--- src/rtl/cluster_sum_accumulator_pkg.sv ---
// Shared K-means constants and the accumulation-pass state encoding.
// The divider-side controller imports the same package, so the state enum
// and default widths are defined once here.
package kmeans_pkg;

  // Default clusters, component width, per-cluster sum and count widths.
  localparam int KM_K      = 16;
  localparam int KM_COMP_W = 8;
  localparam int KM_SUM_W  = 20;
  localparam int KM_CNT_W  = 12;
  // Cluster index width is fixed whatever K is.
  localparam int KM_IDX_W  = 4;

  // One accumulation pass: clear the lanes, accumulate a frame, then hold
  // results for the divider until it acknowledges.
  typedef enum logic [1:0] {
    ST_IDLE  = 2'd0,
    ST_CLEAR = 2'd1,
    ST_ACCUM = 2'd2,
    ST_DONE  = 2'd3
  } acc_state_e;

  // A full-count cluster of maximum-value components must still fit in a sum.
  function automatic bit sum_width_ok(input int comp_w, input int sum_w, input int cnt_w);
    longint max_sum;
    max_sum = ((longint'(1) << cnt_w) - 1) * ((longint'(1) << comp_w) - 1);
    return max_sum < (longint'(1) << sum_w);
  endfunction

endpackage

--- src/rtl/cluster_sum_accumulator_if.sv ---
// Pixel stream in, per-cluster results out.
//
// Handshake: a pixel beat transfers on a rising clk edge where pix_valid and
// pix_ready are both 1. The producer holds pix_cluster/pix_value/pix_last
// stable while pix_valid=1 and pix_ready=0; pix_ready does not depend on
// pix_valid. Results are meaningful while sums_valid=1 and stay frozen until
// ack is seen high on a rising edge; ack has no effect while sums_valid=0.
interface cluster_sum_accumulator_if #(
  parameter int K      = kmeans_pkg::KM_K,
  parameter int COMP_W = kmeans_pkg::KM_COMP_W,
  parameter int SUM_W  = kmeans_pkg::KM_SUM_W,
  parameter int CNT_W  = kmeans_pkg::KM_CNT_W
);

  logic                           pix_valid;
  logic                           pix_ready;
  logic [kmeans_pkg::KM_IDX_W-1:0] pix_cluster;
  logic [COMP_W-1:0]              pix_value;
  logic                           pix_last;

  logic                           sums_valid;
  logic                           ack;
  logic [K-1:0]                   en;
  logic [K*SUM_W-1:0]             sum_flat;
  logic [K*CNT_W-1:0]             count_flat;

  // Upstream assignment stage plus the downstream divider.
  modport master (
    output pix_valid, pix_cluster, pix_value, pix_last, ack,
    input  pix_ready, sums_valid, en, sum_flat, count_flat
  );

  // The accumulator itself.
  modport slave (
    input  pix_valid, pix_cluster, pix_value, pix_last, ack,
    output pix_ready, sums_valid, en, sum_flat, count_flat
  );

endinterface

--- src/rtl/cluster_sum_accumulator_lane.sv ---
// One cluster's running sum and pixel count. Clear wins over increment; a
// full count freezes both fields so neither wraps.
module cluster_acc_lane #(
  parameter int COMP_W = kmeans_pkg::KM_COMP_W,
  parameter int SUM_W  = kmeans_pkg::KM_SUM_W,
  parameter int CNT_W  = kmeans_pkg::KM_CNT_W
) (
  input  logic              clk,
  input  logic              reset,
  input  logic              clear_i,
  input  logic              inc_i,
  input  logic [COMP_W-1:0] value_i,
  output logic [SUM_W-1:0]  sum_o,
  output logic [CNT_W-1:0]  count_o,
  output logic              sat_o
);

  logic [SUM_W-1:0] sum_q, sum_d;
  logic [CNT_W-1:0] count_q, count_d;
  logic             sat;

  assign sat = (count_q == {CNT_W{1'b1}});

  // Next sum/count: clear, accumulate one beat, or hold when saturated.
  always_comb begin
    sum_d   = sum_q;
    count_d = count_q;
    if (clear_i) begin
      sum_d   = '0;
      count_d = '0;
    end else if (inc_i && !sat) begin
      sum_d   = sum_q + SUM_W'(value_i);
      count_d = count_q + CNT_W'(1);
    end
  end

  // Lane registers; reset discards any partial pass.
  always_ff @(posedge clk or negedge reset) begin
    if (!reset) begin
      sum_q   <= '0;
      count_q <= '0;
    end else begin
      sum_q   <= sum_d;
      count_q <= count_d;
    end
  end

  assign sum_o   = sum_q;
  assign count_o = count_q;
  assign sat_o   = sat;

endmodule

--- src/rtl/cluster_sum_accumulator.sv ---
// Per-cluster sum/count accumulator for one K-means frame pass. Decodes the
// cluster index of each accepted beat onto K lanes, tracks the pass state and
// a sticky error, and presents frozen results to the centroid divider.
module cluster_sum_accumulator
  import kmeans_pkg::*;
#(
  parameter int K      = kmeans_pkg::KM_K,
  parameter int COMP_W = kmeans_pkg::KM_COMP_W,
  parameter int SUM_W  = kmeans_pkg::KM_SUM_W,
  parameter int CNT_W  = kmeans_pkg::KM_CNT_W
) (
  input  logic                       clk,
  input  logic                       reset,
  input  logic                       start,
  cluster_sum_accumulator_if.slave   bus,
  output logic                       err,
  output acc_state_e                 dbg_state
);

  // Reject configurations that could wrap a sum or exceed the index range.
  if (!sum_width_ok(COMP_W, SUM_W, CNT_W)) begin : g_sum_w_bad
    $error("cluster_sum_accumulator: SUM_W too narrow for COMP_W/CNT_W");
  end
  if (K < 1 || K > (1 << KM_IDX_W)) begin : g_k_bad
    $error("cluster_sum_accumulator: K out of range");
  end

  acc_state_e state_q, state_d;
  logic       pix_ready, sums_valid, clear, accept;
  logic       in_range, sat_hit;
  logic       err_q, err_d;

  logic [K-1:0]     hit;
  logic [K-1:0]     lane_sat;
  logic [SUM_W-1:0] lane_sum [K];
  logic [CNT_W-1:0] lane_cnt [K];

  logic [K-1:0]       en_w;
  logic [K*SUM_W-1:0] sum_flat_w;
  logic [K*CNT_W-1:0] count_flat_w;

  // Pass state register.
  always_ff @(posedge clk or negedge reset) begin
    if (!reset) state_q <= ST_IDLE;
    else        state_q <= state_d;
  end

  // Next state: start only matters in IDLE, ack only in DONE.
  always_comb begin
    state_d = state_q;
    unique case (state_q)
      ST_IDLE:  if (start) state_d = ST_CLEAR;
      ST_CLEAR: state_d = ST_ACCUM;
      ST_ACCUM: if (accept && bus.pix_last) state_d = ST_DONE;
      ST_DONE:  if (bus.ack) state_d = ST_IDLE;
      default:  state_d = ST_IDLE;
    endcase
  end

  // State-decoded controls for the stream, the result qualifier and the lanes.
  always_comb begin
    pix_ready  = 1'b0;
    sums_valid = 1'b0;
    clear      = 1'b0;
    unique case (state_q)
      ST_CLEAR: clear      = 1'b1;
      ST_ACCUM: pix_ready  = 1'b1;
      ST_DONE:  sums_valid = 1'b1;
      default:  ;
    endcase
  end

  assign accept   = bus.pix_valid & pix_ready;
  assign in_range = ({1'b0, bus.pix_cluster} < (KM_IDX_W + 1)'(K));

  // One-hot lane select for the accepted beat; out-of-range beats hit nothing.
  always_comb begin
    hit = '0;
    for (int k = 0; k < K; k++) begin
      hit[k] = accept && in_range && (bus.pix_cluster == KM_IDX_W'(k));
    end
  end

  assign sat_hit = |(hit & lane_sat);

  // Sticky pass error: dropped index or a beat landing on a full count.
  always_comb begin
    err_d = err_q;
    if (clear) begin
      err_d = 1'b0;
    end else if (accept && (!in_range || sat_hit)) begin
      err_d = 1'b1;
    end
  end

  // Error register.
  always_ff @(posedge clk or negedge reset) begin
    if (!reset) err_q <= 1'b0;
    else        err_q <= err_d;
  end

  for (genvar k = 0; k < K; k++) begin : g_lane
    cluster_acc_lane #(
      .COMP_W (COMP_W),
      .SUM_W  (SUM_W),
      .CNT_W  (CNT_W)
    ) u_lane (
      .clk     (clk),
      .reset   (reset),
      .clear_i (clear),
      .inc_i   (hit[k]),
      .value_i (bus.pix_value),
      .sum_o   (lane_sum[k]),
      .count_o (lane_cnt[k]),
      .sat_o   (lane_sat[k])
    );
  end

  // Flatten lane registers and derive the non-empty cluster mask.
  always_comb begin
    en_w         = '0;
    sum_flat_w   = '0;
    count_flat_w = '0;
    for (int k = 0; k < K; k++) begin
      en_w[k]                        = |lane_cnt[k];
      sum_flat_w[k*SUM_W +: SUM_W]   = lane_sum[k];
      count_flat_w[k*CNT_W +: CNT_W] = lane_cnt[k];
    end
  end

  assign bus.pix_ready  = pix_ready;
  assign bus.sums_valid = sums_valid;
  assign bus.en         = en_w;
  assign bus.sum_flat   = sum_flat_w;
  assign bus.count_flat = count_flat_w;
  assign err            = err_q;
  assign dbg_state      = state_q;

endmodule

--- src/flat_wrapper.sv ---
// flat-port wrapper written by rule: the top's interface ports become plain ports
module cluster_sum_accumulator_flat import kmeans_pkg::*;
#(
  parameter int K      = kmeans_pkg::KM_K,
  parameter int COMP_W = kmeans_pkg::KM_COMP_W,
  parameter int SUM_W  = kmeans_pkg::KM_SUM_W,
  parameter int CNT_W  = kmeans_pkg::KM_CNT_W
)
  (clk, reset, start, err, dbg_state, bus_pix_valid, bus_pix_cluster, bus_pix_value, bus_pix_last, bus_ack, bus_pix_ready, bus_sums_valid, bus_en, bus_sum_flat, bus_count_flat);
  cluster_sum_accumulator_if #(.K(K), .COMP_W(COMP_W), .SUM_W(SUM_W), .CNT_W(CNT_W)) bus_i ();
  input  logic clk;
  input  logic reset;
  input  logic start;
  output logic err;
  output acc_state_e dbg_state;
  input wire logic [$bits(bus_i.pix_valid)-1:0] bus_pix_valid;
  input wire logic [$bits(bus_i.pix_cluster)-1:0] bus_pix_cluster;
  input wire logic [$bits(bus_i.pix_value)-1:0] bus_pix_value;
  input wire logic [$bits(bus_i.pix_last)-1:0] bus_pix_last;
  input wire logic [$bits(bus_i.ack)-1:0] bus_ack;
  output wire logic [$bits(bus_i.pix_ready)-1:0] bus_pix_ready;
  output wire logic [$bits(bus_i.sums_valid)-1:0] bus_sums_valid;
  output wire logic [$bits(bus_i.en)-1:0] bus_en;
  output wire logic [$bits(bus_i.sum_flat)-1:0] bus_sum_flat;
  output wire logic [$bits(bus_i.count_flat)-1:0] bus_count_flat;
  assign bus_i.pix_valid = bus_pix_valid;
  assign bus_i.pix_cluster = bus_pix_cluster;
  assign bus_i.pix_value = bus_pix_value;
  assign bus_i.pix_last = bus_pix_last;
  assign bus_i.ack = bus_ack;
  assign bus_pix_ready = bus_i.pix_ready;
  assign bus_sums_valid = bus_i.sums_valid;
  assign bus_en = bus_i.en;
  assign bus_sum_flat = bus_i.sum_flat;
  assign bus_count_flat = bus_i.count_flat;
  cluster_sum_accumulator #(.K(K), .COMP_W(COMP_W), .SUM_W(SUM_W), .CNT_W(CNT_W)) u_core (.clk(clk), .reset(reset), .start(start), .bus(bus_i), .err(err), .dbg_state(dbg_state));
endmodule
--- config.mk ---
export PLATFORM = asap7
export DESIGN_NAME = cluster_sum_accumulator_flat
export DESIGN_NICKNAME = d
export VERILOG_FILES = /design/src/rtl/cluster_sum_accumulator_pkg.sv /design/src/rtl/cluster_sum_accumulator_if.sv /design/src/rtl/cluster_sum_accumulator_lane.sv /design/src/rtl/cluster_sum_accumulator.sv /design/src/flat_wrapper.sv
export SDC_FILE = /design/constraint.sdc
export NUM_CORES = 1
export LEC_CHECK = 0
export BUFFER_PORTS_ARGS = -buffer_cell BUFx2_ASAP7_75t_R
export CORE_UTILIZATION = 55
export CORNER = BC
export DETAILED_ROUTE_END_ITERATION = 7
export PLACE_DENSITY = 0.75
export SLEW_MARGIN = 20
export SYNTH_ARGS = -nofsm -noshare
export SYNTH_HDL_FRONTEND = slang
export SYNTH_HIERARCHICAL = 1
export SYNTH_MINIMUM_KEEP_SIZE = 0
export SYNTH_SLANG_ARGS = --single-unit
export TNS_END_PERCENT = 1
--- constraint.sdc ---
# times in ps, capacitances in fF
create_clock -name clk -period 425 [get_ports clk]
set_input_delay 21.25 -clock clk [delete_from_list [all_inputs] [get_ports clk]]
set_output_delay 21.25 -clock clk [all_outputs]
set_load 1 [all_outputs]
---- Word level (Yosys, flattened, before mapping) ----
Index checks and enable logic that the tools add are counted.
word-level totals
  output and inout port bits .............. 533
  logic and storage cells ................. 265
  register bits after elaboration ......... 515
  RAM bits ................................ 0
  bits in latches ......................... 0
  memories ................................ 0
  ROM bits ................................ 0
cells by class
  bitwise operators ....................... 2
  shift operators ......................... 0
  muxes and demuxes ....................... 73
  add/subtract/negate cells ............... 32
  reduce and logical (&&, ||, !) cells .... 87
  eq/ne operators ......................... 37
  divide/modulo/power cells ............... 0
  order comparisons ....................... 0
  multipliers ............................. 0
operators with widths
  kind                     count
  $mux W20                 32
  $mux W12                 32
  $add A20 B8 Y20          16
  $add A12 B1 Y12 const B  16
  $eq A12 B12 Y1 const B   16
  $reduce_or A12 Y1        16
  $logic_and A1 B1 Y1      34
  $reduce_bool A2 Y1       17
  $eq A4 B4 Y1 const B     8
  $and A16 B16 Y16         1
  $eq A4 B3 Y1 const B     4
  $logic_not A1 Y1         16
  $reduce_or A16 Y1        1
  $eq A4 B2 Y1 const B     2
  $pmux W2 S4              1
  $mux W2                  3
  $mux W1                  5
  $eq A2 B2 Y1 const B     2
  $eq A4 B1 Y1 const B     1
  $logic_not A4 Y1         1
  $ne A2 B2 Y1 const B     2
  $reduce_and A3 Y1        1
  $eq A2 B1 Y1 const B     1
  $logic_not A2 Y1         1
  2 further kinds          2

---- Longest topological paths before layout ----
Gate-level depths: netlist of run 1.
  word-level depth ........................ 9
  mapped depth ............................ 10
  mapped depth without buffers ............ 9

---- Modules after synthesis ----
The synthesis of run 1 kept the hierarchy.
modules (own cells, without submodules)
  module                   instances  area an instance (um^2)  seq. area each (um^2)  cells an instance
  cluster_acc_lane         16         34.350                   12.131                 259
  cluster_sum_accumulator  1          12.845                   1.137                  120

---- Worst setup path after synthesis of run 1 ----
Ideal clock, no wire load.
  path type ............................... register to register
  start ................................... register u_core.state_q[0], in the netlist u_core/dbg_state[0]
  end ..................................... register u_core.g_lane[0].u_lane.sum_q[15]
  data arrival time ....................... 375.1 ps
  stages on the path, launching flop included .. 9
  path buffers ............................ 2
  slack ................................... 35.3 ps
  setup time .............................. 14.7 ps
  data required time ...................... 410.3 ps
  period minus slack after synthesis ...... 389.7 ps
  path through ............................ DFFASRHQNx1 BUFx3 INVx1 NAND2x1 INVx1 INVx1 BUFx2 OA21x2 OA21x2
on the way
  elaborated cells on any way between the ends .. 9
  classes of those cells .................. eq/ne (2); mux (3); bitwise (1); reduce/logical (3)
RTL lines
  item                                            RTL line                            text
  from (decl)                                     cluster_sum_accumulator.sv:28       acc_state_e state_q, state_d;
  from (signal assigned)                          cluster_sum_accumulator.sv:45       else state_q <= state_d;
  $eq A2 B1 Y1 (*)                                cluster_sum_accumulator.sv:65       unique case (state_q)
  $mux W1 (*)                                     cluster_sum_accumulator.sv:65
  via u_core.clear                                cluster_sum_accumulator.sv:29       logic pix_ready, sums_valid, clear, accept;
  $mux W20 or $reduce_bool A2 Y1 (tied branches)  --
  to (signal assigned)                            cluster_sum_accumulator_lane.sv:43  sum_q <= sum_d;
  to (decl)                                       cluster_sum_accumulator_lane.sv:18  logic [SUM_W-1:0] sum_q, sum_d;
Mark *: on every way through the listed nets, which the timed path passes. The rest lies on a longest branch.
A chain may end at the register's enable or synchronous reset.

---- Worst setup path in the final report of run 1 ----
  start ................................... register u_core.state_q[1], in the netlist u_core/dbg_state[1]
  end ..................................... register u_core.g_lane[3].u_lane.sum_q[16]
on the way
  longest elaborated chain between the ends .. 6
  elaborated cells on any way between the ends .. 9
  classes of those cells .................. eq/ne (2); mux (3); bitwise (1); reduce/logical (3)
RTL lines
  item                          RTL line                            text
  $eq A2 B2 Y1                  cluster_sum_accumulator.sv:65
  $mux W1                       cluster_sum_accumulator.sv:65
  $and A1 B1 Y1                 cluster_sum_accumulator.sv:73       assign accept = bus.pix_valid & pix_ready;
  $logic_and A1 B1 Y1           cluster_sum_accumulator.sv:80       hit[k] = accept && in_range && (bus.pix_cluster == KM_IDX_W'(k));
  via u_core.hit[3]             cluster_sum_accumulator.sv:33       logic [K-1:0] hit;
  $logic_and A1 B1 Y1           cluster_sum_accumulator_lane.sv:31  end else if (inc_i && !sat) begin
  $reduce_bool A2 Y1 (no line)  --
  to (signal assigned)          cluster_sum_accumulator_lane.sv:43
  to (decl)                     cluster_sum_accumulator_lane.sv:18
The timed path passes the listed nets, and every way through them passes these cells.

==> results of run 1 <==
## cell type report
cell class / instances / share of cell area [%]
clock buffer: 43 / 1.73
tap: 296 / 1.35
clock inverter: 9 / 0.118
sequential: 515 / 30.4
inverter: 648 / 4.51
tie: 515 / 3.51
multi-input combinational: 2969 / 50.9
timing repair buffer: 626 / 7.47
## tightest hold or removal path, delay by kind of cell
family	cells	cell delay, ps
buffers and inverters	5	84
## flip-flops by register name, summed over array words and instances (netlist names)
signal	cells
u_core/g_lane.u_lane/sum_o	320
u_core/g_lane.u_lane/count_o	192
u_core/err	1
u_core/dbg_state	2
## synthesized netlist by cell type, drive strengths merged
master,count
NAND2,163
AOI211,144
AND3,298
OR3,208
AND5,4
AO211,48
OA31,1
OA22,16
OA211,144
XNOR2,128
AO31,16
OR5,49
XOR2,16
INV,648
NOR3,32
OR2,192
AOI21,32
AND4,50
AND2,358
BUF,115
AO32,50
AO22,34
DFFASRHQN,515
MAJ,32
AOI221,48
TIEHI,17
OR4,176
OA21,146
NOR2,162
AO221,17
AO21,309
FA,16
OAI21,80
## kinds of logic after synthesis
family	synth area share [%]
AND/OR/NAND/NOR	28.2
adder cells (fa/ha/maj)	1.33
other	0.132
flip-flops	34.7
buffers and inverters	7.09
XOR/XNOR	4.11
AO/OA/AOI/OAI	24.4
## repair_timing
action,4_1_cts,5_1_grt
hold buffers,23,0
setup endpoints to repair,0,0
hold endpoints to repair,162,0
## per-layer routing
metal / up-vias / wire (um)
M4: 408 / 1700
M3: 3205 / 6910
M1: 16451 / -
M6: 0 / 48
M5: 14 / 432
M7: - / 0
M2: 25105 / 5060
## final timing paths
| kind | start | depth (start not counted) | end |
|---|---|---|---|
| setup / recovery | u_core/dbg_state[1] | 9 | u_core/g_lane[3].u_lane/sum_o[16] |
| hold / removal | reset | 5 | u_core/g_lane[5].u_lane/sum_o[16] |
| setup reg to reg | u_core/dbg_state[1] | 9 | u_core/g_lane[3].u_lane/sum_o[16] |
| hold reg to reg | u_core/g_lane[0].u_lane/count_o[9] | 1 | u_core/g_lane[0].u_lane/count_o[9] |
| max in group asynchronous | reset | 7 | u_core/g_lane[6].u_lane/sum_o[7] |
| min in group clk | bus_pix_value[0] | 4 | u_core/g_lane[2].u_lane/sum_o[0] |
## where the power goes
group          switching, mW  total [mW]  internal (mW)
Sequential             0.267        1.68           1.41
Clock                  0.679        1.42          0.742
Combinational           1.55        2.97           1.42
Total                   2.50        6.07           3.57
==> summary.txt, run 1 <==
grt ovf - 0
Cell Area, Synth - 562 um2
fin area - 642 um2
pre-CTS setup slack - 99.1 ps
CTS tree - built
Die X - 34.0 um
post-CTS setup buffers - 0
Worst Setup Slack, final - 88.2 ps
fin crit share - 79.3%
Num CTS Buffers - 29
Largest stage delay, worst path - 62 ps
# fillers - 5574
CORE AREA - 1020 um2
LEAKAGE - 359 nW
post-synth cell types - 44
Final Net Count - 5338
post-route setup TNS - 0 ps
CTS max path bufs - 3
Final ANT Viol Nets - 0
M2 usage - 33.3%
final wirelength - 14100 um
area of the multi-input gates - 327 um2
vias in the first global route - 39637
TritonRoute pass-1 iters - 4
share of layout cells above drive strength 1 - 35.5%
final core occ - 63.1%
Pwr Total - 6.07 mW
total vias in the final route - 45183
crit path kind - reg -> reg
global-route wire length before repair - 21400 um
worst vdd ir - 6410 uV
outcome - finished clean
dpl cells - 5545
FF-to-FF setup slack - 88 ps
sequential cell area fraction in the yosys report - 34.7%
area share of the largest cell type after synthesis - 34.7%
crit path time final - 337 ps
total of max-cap violations - 0
max_slew headroom - 45.9%
warnings from Yosys - 49
H-tree depth - 1
Least-Margin Pin Slew - 173 ps
detailed placer's ending HPWL - 10400 um
FMAX - 2970 MHz
Clock Pin Slew Worst Setup and Hold Paths - 15 ps
largest net degree at the start of global routing - 93
count of final setup violators - 0
FP Rows - 118
Worst Path Buf+Inv - 2
CTS Sinks - 515
M3 Usage GRT - 28.7%
Non-Filler Instances - 5621
crit-path leading delay family - simple AND/OR/NAND/NOR gates
Die H - 34.0 um
WL/cell - 2.52 um
synth top area cells - DFFASRHQNx1 (35%), AND2x2 (5.6%), INVx1 (4.8%), AO21x1 (4.6%), AOI211x1 (4.5%)
Fin. Hold Viols - 0
Root Buffer - BUFx8
post-synth top area cell - DFFASRHQNx1
P per Cell Area - 9460 nW/um2
slowest library cell on the worst path - DFFASRHQNx1
M4 Use GR - 4.05%
worst hold slack - 9.45 ps
RSZ-0062 raised after global routing - no
area grow syn2layout - 14.1%
clk_skew - 9.87 ps
Post-Synthesis Cells - 4264
Sequential Area - 195 um2
Worst Path Required - 487 ps
Post-DP Area - 628 um2
initial core utilization - 55.3%
cells along the critical path - INVx6 > AND2x4 > AND4x2 > AND3x1 > INVx1 > AO21x2 > OR4x1 > OR4x1 > NAND2x1
syn avg cell area - 0.132 um2
Worst EP arrival - 399 ps
Worst Setup End Kind - register
most frequent CP cell - OR4x1
global route hottest layer - M2
Max Transition Viols Final - 0
Ports - 551
worst min path class - in -> async
commonest non-fill, non-tap cells in the layout - INVx1 (614), BUFx2 (575), DFFASRHQNx1 (515), TIEHIx1 (515), AND2x2 (357)
clock latency on the worst-skew pair - 82 ps
commonest non-fill, non-tap cell in the layout - INVx1
crit path launch type - register
die area - 1150 um2
Antenna diodes - 0
GPL Wtd Cong - 0.595
critical-path maximum fanout - 23
drt via density - 8.04
I/O Buffers - 550
Yosys reg bits - 515
DR iter-0 viols - 1210
GRT Resource Usage Total - 14.1%
DRC viols - 0
No activity file was read; power rests on OpenSTA's default activity.
==> run 2, diff against run 1 <==
==> constraint.sdc (replaced) <==
# times in ps, capacitances in fF
create_clock -name clk -period 350 [get_ports clk]
set_input_delay 17.5 -clock clk [delete_from_list [all_inputs] [get_ports clk]]
set_output_delay 17.5 -clock clk [all_outputs]
set_load 1 [all_outputs]
==> summary.txt, run 2 (synthesized netlist as in run 1, its figures left out) <==
outcome - finished clean (unchanged)
CTS Sinks - 515 (unchanged)
worst reg2reg path endpoint - u_core/g_lane[3].u_lane/sum_o[16] (unchanged)
H-tree depth - 1 (unchanged)
Worst Setup Slack, final - 15.5 ps (was 88.2 ps)
FF-to-FF setup slack - 15 ps (was 88 ps)
CTS max path bufs - 3 (unchanged)
RSZ-0062 raised after global routing - no (unchanged)
clk_skew - 9.33 ps (was 9.87 ps)
CTS tree - built (unchanged)
Final Net Count - 5391 (was 5338)
Max Transition Viols Final - 0 (unchanged)
Net Sw Frac - 41.5% (was 41.2%)
Fin. Hold Viols - 0 (unchanged)
top routing layer in use - M6 (unchanged)
critical-path maximum fanout - 23 (unchanged)
Worst Setup End Kind - register (unchanged)
fin crit share - 95.6% (was 79.3%)
detailed placer's ending HPWL - 10700 um (was 10400 um)
r2r startpoint - u_core/dbg_state[1] (unchanged)
Post-DP Area - 632 um2 (was 628 um2)
max reg flops - 320 (unchanged)
CORE AREA - 1020 um2 (unchanged)
Comb pwr share - 49.1% (was 48.9%)
total of max-cap violations - 0 (unchanged)
DR iter-0 viols - 1234 (was 1210)
Ports - 551 (unchanged)
max_slew headroom - 37.7% (was 45.9%)
pre-CTS setup slack - 22.1 ps (was 99.1 ps)
clock network power share - 23.5% (was 23.4%)
M4 WL - 1740 um (was 1700 um)
clock latency on the worst-skew pair - 82 ps (about the same)
global-route wire length before repair - 21600 um (was 21400 um)
commonest non-fill, non-tap cells in the layout - INVx1 (614), BUFx2 (582), DFFASRHQNx1 (515), TIEHIx1 (515), AND2x2 (357) (was INVx1 (614), BUFx2 (575), DFFASRHQNx1 (515), TIEHIx1 (515), AND2x2 (357))
drt via density - 8.05 (was 8.04)
Final ANT Viol Nets - 0 (unchanged)
Root Buffer - BUFx8 (unchanged)
GRT Resource Usage Total - 14.2% (was 14.1%)
Worst EP arrival - 396 ps (was 399 ps)
FMAX - 2990 MHz (was 2970 MHz)
crit path capture - u_core/g_lane[3].u_lane/sum_o[16] (unchanged)
P per Cell Area - 11500 nW/um2 (was 9460 nW/um2)
I/O Buffers - 550 (unchanged)
area grow syn2layout - 15.0% (was 14.1%)
crit path time final - 335 ps (was 337 ps)
worst min path class - in -> reg (was in -> async)
# fillers - 5512 (was 5574)
Worst Path Required - 412 ps (was 487 ps)
Least-Margin Pin Slew - 199 ps (was 173 ps)
count of final setup violators - 0 (unchanged)
LEAKAGE - 364 nW (was 359 nW)
final wirelength - 14300 um (was 14100 um)
vias in the first global route - 39813 (was 39637)
commonest non-fill, non-tap cell in the layout - INVx1 (unchanged)
crit path kind - reg -> reg (unchanged)
DRC viols - 0 (unchanged)
largest net degree at the start of global routing - 89 (was 93)
Die H - 34.0 um (unchanged)
M2 Wirelength - 5170 um (was 5060 um)
P_sw - 3.08 mW (was 2.50 mW)
share of power burned in registers - 27.4% (was 27.6%)
Antenna diodes - 0 (unchanged)
M3 wire length - 7000 um (was 6910 um)
die area - 1150 um2 (unchanged)
crit path launch type - register (unchanged)
Internal Power - 4.34 mW (was 3.57 mW)
WL/cell - 2.52 um (about the same)
Die X - 34.0 um (unchanged)
worst vdd ir - 7690 uV (was 6410 uV)
share of layout cells above drive strength 1 - 36.2% (was 35.5%)
post-route setup TNS - 0 ps (unchanged)
grt ovf - 0 (unchanged)
fin area - 647 um2 (was 642 um2)
Worst Reg-to-Reg Cells - 9 (unchanged)
total vias in the final route - 45682 (was 45183)
GPL Wtd Cong - 0.597 (was 0.595)
initial core utilization - 55.3% (unchanged)
Crit. Startpoint - u_core/dbg_state[1] (unchanged)
Clock Pin Slew Worst Setup and Hold Paths - 15 ps (about the same)
TritonRoute pass-1 iters - 5 (was 4)
Num CTS Buffers - 29 (unchanged)
FP Rows - 118 (unchanged)
run 2: area by class of cell:
cell class / instances / area [um2] / area share [%]
inverter: 648 / 28.9 / 4.47
clock inverter: 15 / 2.06 / 0.318
sequential: 515 / 195 / 30.2
clock buffer: 38 / 10.6 / 1.63
tap: 296 / 8.63 / 1.33
multi-input combinational: 2969 / 327 / 50.5
timing repair buffer: 679 / 52.2 / 8.07
tie: 515 / 22.5 / 3.48
run 2: per-stage QoR:
step / power (mW) / cells / util (%) / hold WS, ps
6_report: 7.42 / 5675 / 63.6 / 9.67
5_1_grt: 7.66 / 5675 / 63.6 / 8.18
4_1_cts: 7.42 / 5675 / 63.6 / 3.61
3_5_place_dp: 5.67 / 5589 / 62.1 / 31.7
3_3_place_gp: 5.64 / 5589 / 62.1 / 30.5
2_1_floorplan: 4.89 / 4762 / - / 0.597
run 2: metal layers:
metal | vias to the layer above | global-route usage (%)
M7 | - | 0
M6 | 0 | 0.101
M5 | 6 | 2.18
M4 | 400 | 3.87
M3 | 3301 | 29.1
M2 | 25416 | 34.3
M1 | 16559 | -
run 2: critical path, cell delays in order, from the launching register on:
cell	delay (ps)
DFFASRHQNx1	62
INVx6	14
AND2x4	15
AND4x2	40
AND3x1	30
INVx1	23
AO21x2	49
OR4x1	41
OR4x1	30
NAND2x1	9
run 2: worst min-delay path by stage:
stage	startpoint	end	slack (ps)	cells past startpoint
after floorplan	reset	u_core/dbg_state[0]	0.6	0
after global placement	reset	u_core/g_lane[12].u_lane/count_o[8]	31	1
after detailed placement	reset	u_core/g_lane[12].u_lane/count_o[8]	32	1
after CTS	bus_pix_cluster[1]	u_core/g_lane[15].u_lane/count_o[10]	4	5
after global routing	bus_pix_value[0]	u_core/g_lane[12].u_lane/sum_o[0]	8	5
final	bus_pix_cluster[1]	u_core/g_lane[15].u_lane/count_o[10]	10	5
run 2: power groups by stage:
stage / sequential, mW / combinational [mW] / clock (mW)
6_report: 2.04 / 3.64 / 1.75
5_1_grt: 2.05 / 3.79 / 1.82
4_1_cts: 2.03 / 3.63 / 1.75
3_5_place_dp: 2.07 / 3.60 / 0
3_3_place_gp: 2.06 / 3.58 / 0
2_1_floorplan: 2.02 / 2.87 / 0
run 2: repair_timing:
item                                   CTS  global route
setup buffers                            0             0
endpoints found under the hold margin  165             0
hold buffers                            33             0
==> run 3, diff against run 2 <==
--- a/config.mk
+++ b/config.mk
@@ -5,11 +5,13 @@
 export SDC_FILE = /design/constraint.sdc
 export NUM_CORES = 1
 export LEC_CHECK = 0
+export ABC_AREA = 1
 export BUFFER_PORTS_ARGS = -buffer_cell BUFx2_ASAP7_75t_R
 export CORE_UTILIZATION = 55
 export CORNER = BC
+export CTS_BUF_LIST = BUFx8_ASAP7_75t_R
 export DETAILED_ROUTE_END_ITERATION = 7
-export PLACE_DENSITY = 0.75
+export PLACE_DENSITY = 0.74
 export SLEW_MARGIN = 20
 export SYNTH_ARGS = -nofsm -noshare
 export SYNTH_HDL_FRONTEND = slang
==> summary.txt, run 3 <==
Pwr Total - 11.2 mW (was 7.42 mW)
Die X - 36.6 um (was 34.0 um)
worst vdd ir - 5040 uV (was 7690 uV)
critical-path maximum fanout - 24 (was 23)
Num CTS Buffers - 66 (was 29)
cells along the critical path - INVx6 > NOR2x2 > BUFx3 > INVx1 > BUFx3 > AND2x2 > NAND2x1 > OAI21x1 (was INVx6 > AND2x4 > AND4x2 > AND3x1 > INVx1 > AO21x2 > OR4x1 > OR4x1 > NAND2x1)
P per Cell Area - 15000 nW/um2 (was 11500 nW/um2)
Die H - 36.6 um (was 34.0 um)
post-route setup TNS - 0 ps (unchanged)
clk_skew - 5.03 ps (was 9.33 ps)
M2 Wirelength - 5660 um (was 5170 um)
synth top area cells - DFFASRHQNx1 (30%), NOR2x1 (10%), OAI21x1 (9.3%), AOI21x1 (9.1%), NAND2x1 (7.9%) (was DFFASRHQNx1 (35%), AND2x2 (5.6%), INVx1 (4.8%), AO21x1 (4.6%), AOI211x1 (4.5%))
area grow syn2layout - 13.0% (was 15.0%)
vias in the first global route - 43725 (was 39813)
crit path launch type - register (unchanged)
RSZ-0062 raised after global routing - no (unchanged)
initial core utilization - 55.7% (was 55.3%)
Cell Area, Synth - 660 um2 (was 562 um2)
grt ovf - 0 (unchanged)
M4 WL - 1660 um (was 1740 um)
syn avg cell area - 0.128 um2 (was 0.132 um2)
TritonRoute pass-1 iters - 6 (was 5)
Worst EP arrival - 349 ps (was 396 ps)
Root Buffer - BUFx8 (unchanged)
drt via density - 7.26 (was 8.05)
LEAKAGE - 407 nW (was 364 nW)
slowest library cell on the worst path - DFFASRHQNx1 (unchanged)
Max Transition Viols Final - 0 (unchanged)
M3 wire length - 7620 um (was 7000 um)
max_slew headroom - 6.83% (was 37.7%)
I/O Buffers - 550 (unchanged)
Post-DP Area - 728 um2 (was 632 um2)
Commonest cells post-synth - INVx1 (784), NOR2x1 (776), NAND2x1 (598), OAI21x1 (528) (was INVx1 (615), DFFASRHQNx1 (515), AND2x2 (357), AO21x1 (293), AND3x1 (282))
total of max-cap violations - 0 (unchanged)
most frequent CP cell - BUFx3 (was OR4x1)
CTS resizes - 0
crit path time final - 294 ps (was 335 ps)
Worst Path Required - 405 ps (was 412 ps)
max reg flops - 320 (unchanged)
commonest non-fill, non-tap cell in the layout - INVx1 (unchanged)
dominant synthesized flop cell - DFFASRHQNx1 (unchanged)
post-synth top area cell - DFFASRHQNx1 (unchanged)
final wirelength - 15400 um (was 14300 um)
CTS max path bufs - 3 (unchanged)
most numerous cell in the Yosys netlist - INVx1 (unchanged)
outcome - finished clean (unchanged)
FF-to-FF setup slack - 56 ps (was 15 ps)
detailed placer's ending HPWL - 12200 um (was 10700 um)
post-CTS setup buffers - 0 (unchanged)
Yosys reg bits - 515 (unchanged)
hold buffer count at cts - 16 (was 33)
Ports - 551 (unchanged)
area share of the largest cell type after synthesis - 29.6% (was 34.7%)
post-synth cell types - 34 (was 44)
FMAX - 3400 MHz (was 2990 MHz)
Post-Synthesis Cells - 5139 (was 4264)
die area - 1340 um2 (was 1150 um2)
DRC viols - 0 (unchanged)
Largest stage delay, worst path - 66 ps (was 62 ps)
clock latency on the worst-skew pair - 73 ps (was 82 ps)
Final Net Count - 6294 (was 5391)
fin area - 746 um2 (was 647 um2)
total vias in the final route - 48129 (was 45682)
WL/cell - 2.33 um (was 2.52 um)
Non-Filler Instances - 6626 (was 5675)
largest net degree at the start of global routing - 72 (was 89)
global-route wire length before repair - 23700 um (was 21600 um)
dpl cells - 6494 (was 5589)
CTS tree - built (unchanged)
Worst Setup End Kind - register (unchanged)
sequential cell area fraction in the yosys report - 29.6% (was 34.7%)
Antenna diodes - 0 (unchanged)
GRT Resource Usage Total - 13.6% (was 14.2%)
CORE AREA - 1190 um2 (was 1020 um2)
CTS Sinks - 515 (unchanged)
warnings from Yosys - 49 (unchanged)
fraction of registers with async set/reset - 100% (unchanged)
share of layout cells above drive strength 1 - 22.0% (was 36.2%)
GPL Wtd Cong - 0.611 (was 0.597)
Least-Margin Pin Slew - 298 ps (was 199 ps)
fin crit share - 83.9% (was 95.6%)
H-tree depth - 3 (was 1)
count of final setup violators - 0 (unchanged)
commonest non-fill, non-tap cells in the layout - INVx1 (801), NOR2x1 (775), NAND2x1 (598) (was INVx1 (614), BUFx2 (582), DFFASRHQNx1 (515), TIEHIx1 (515), AND2x2 (357))
Clock Pin Slew Worst Setup and Hold Paths - 12 ps (was 15 ps)
crit path kind - reg -> reg (unchanged)
DR iter-0 viols - 818 (was 1234)
Fin. Hold Viols - 0 (unchanged)
Final ANT Viol Nets - 0 (unchanged)
FP Rows - 127 (was 118)
final core occ - 62.9% (was 63.6%)
worst min path class - in -> async (was in -> reg)
## run 3: logic make-up after synthesis
group                    Yosys count  synth area share (%)
XOR/XNOR                         304                  7.39
AO/OA/AOI/OAI                   1286                  21.8
adder cells (fa/ha/maj)           16                 0.495
other                             17                 0.113
AND/OR/NAND/NOR                 2037                  32.6
buffers and inverters            964                  8.01
flip-flops                       515                  29.6
## run 3: power breakdown
group	leakage, nW	switching [mW]	internal (mW)
clock	13.5	0.875	1.09
combinational	341	3.70	2.46
sequential	53.1	0.719	2.32
## run 3: through the flow
step | hold WS [ps] | setup slack (ps)
after CTS | 1.69 | 62.7
final | 9.18 | 56.2
after floorplan | 0.597 | 47.8
after global routing | 6.17 | 44.2
after global placement | 23.2 | 70.3
after detailed placement | 21.8 | 66.3
## run 3: layout make-up
type	count	area [um2]
Clock buffer	83	14.5
Clock inverter	33	1.75
Inverter	834	37.5
Tap cell	318	9.27
Multi-Input combinational cell	3643	411
Tie cell	515	22.5
Fill cell	6555	440
Timing Repair Buffer	685	53.6
Sequential cell	515	195
## run 3: worst max-delay path: cells and delay by family, from the launching register on
| kind | cells | cell delay, ps |
|---|---|---|
| AND/OR/NAND/NOR | 3 | 42 |
| buffers and inverters | 4 | 139 |
| flip-flops | 1 | 66 |
| AO/OA/AOI/OAI | 1 | 9 |
## run 3: path summary, 6_finish.rpt
path | start | to | depth (start not counted)
min | reset | u_core/g_lane[8].u_lane/sum_o[10] | 5
max in group asynchronous | reset | u_core/g_lane[11].u_lane/count_o[8] | 6
min reg2reg | u_core/g_lane[6].u_lane/count_o[8] | u_core/g_lane[6].u_lane/count_o[8] | 1
max reg2reg | u_core/dbg_state[1] | u_core/g_lane[3].u_lane/sum_o[15] | 8
max | u_core/dbg_state[1] | u_core/g_lane[3].u_lane/sum_o[15] | 8
min in group clk | start | u_core/dbg_state[0] | 6
## run 3: metal layers
layer  vias up  share of wire (%)  global-route usage (%)
M1       18057                  -                       -
M2       26942                 37                    31.8
M3        2694                 49                    27.7
M4         434                 11                    4.34
M5           2                3.2                    2.74
M6           0                  0                       0
M7           -                  0                       0
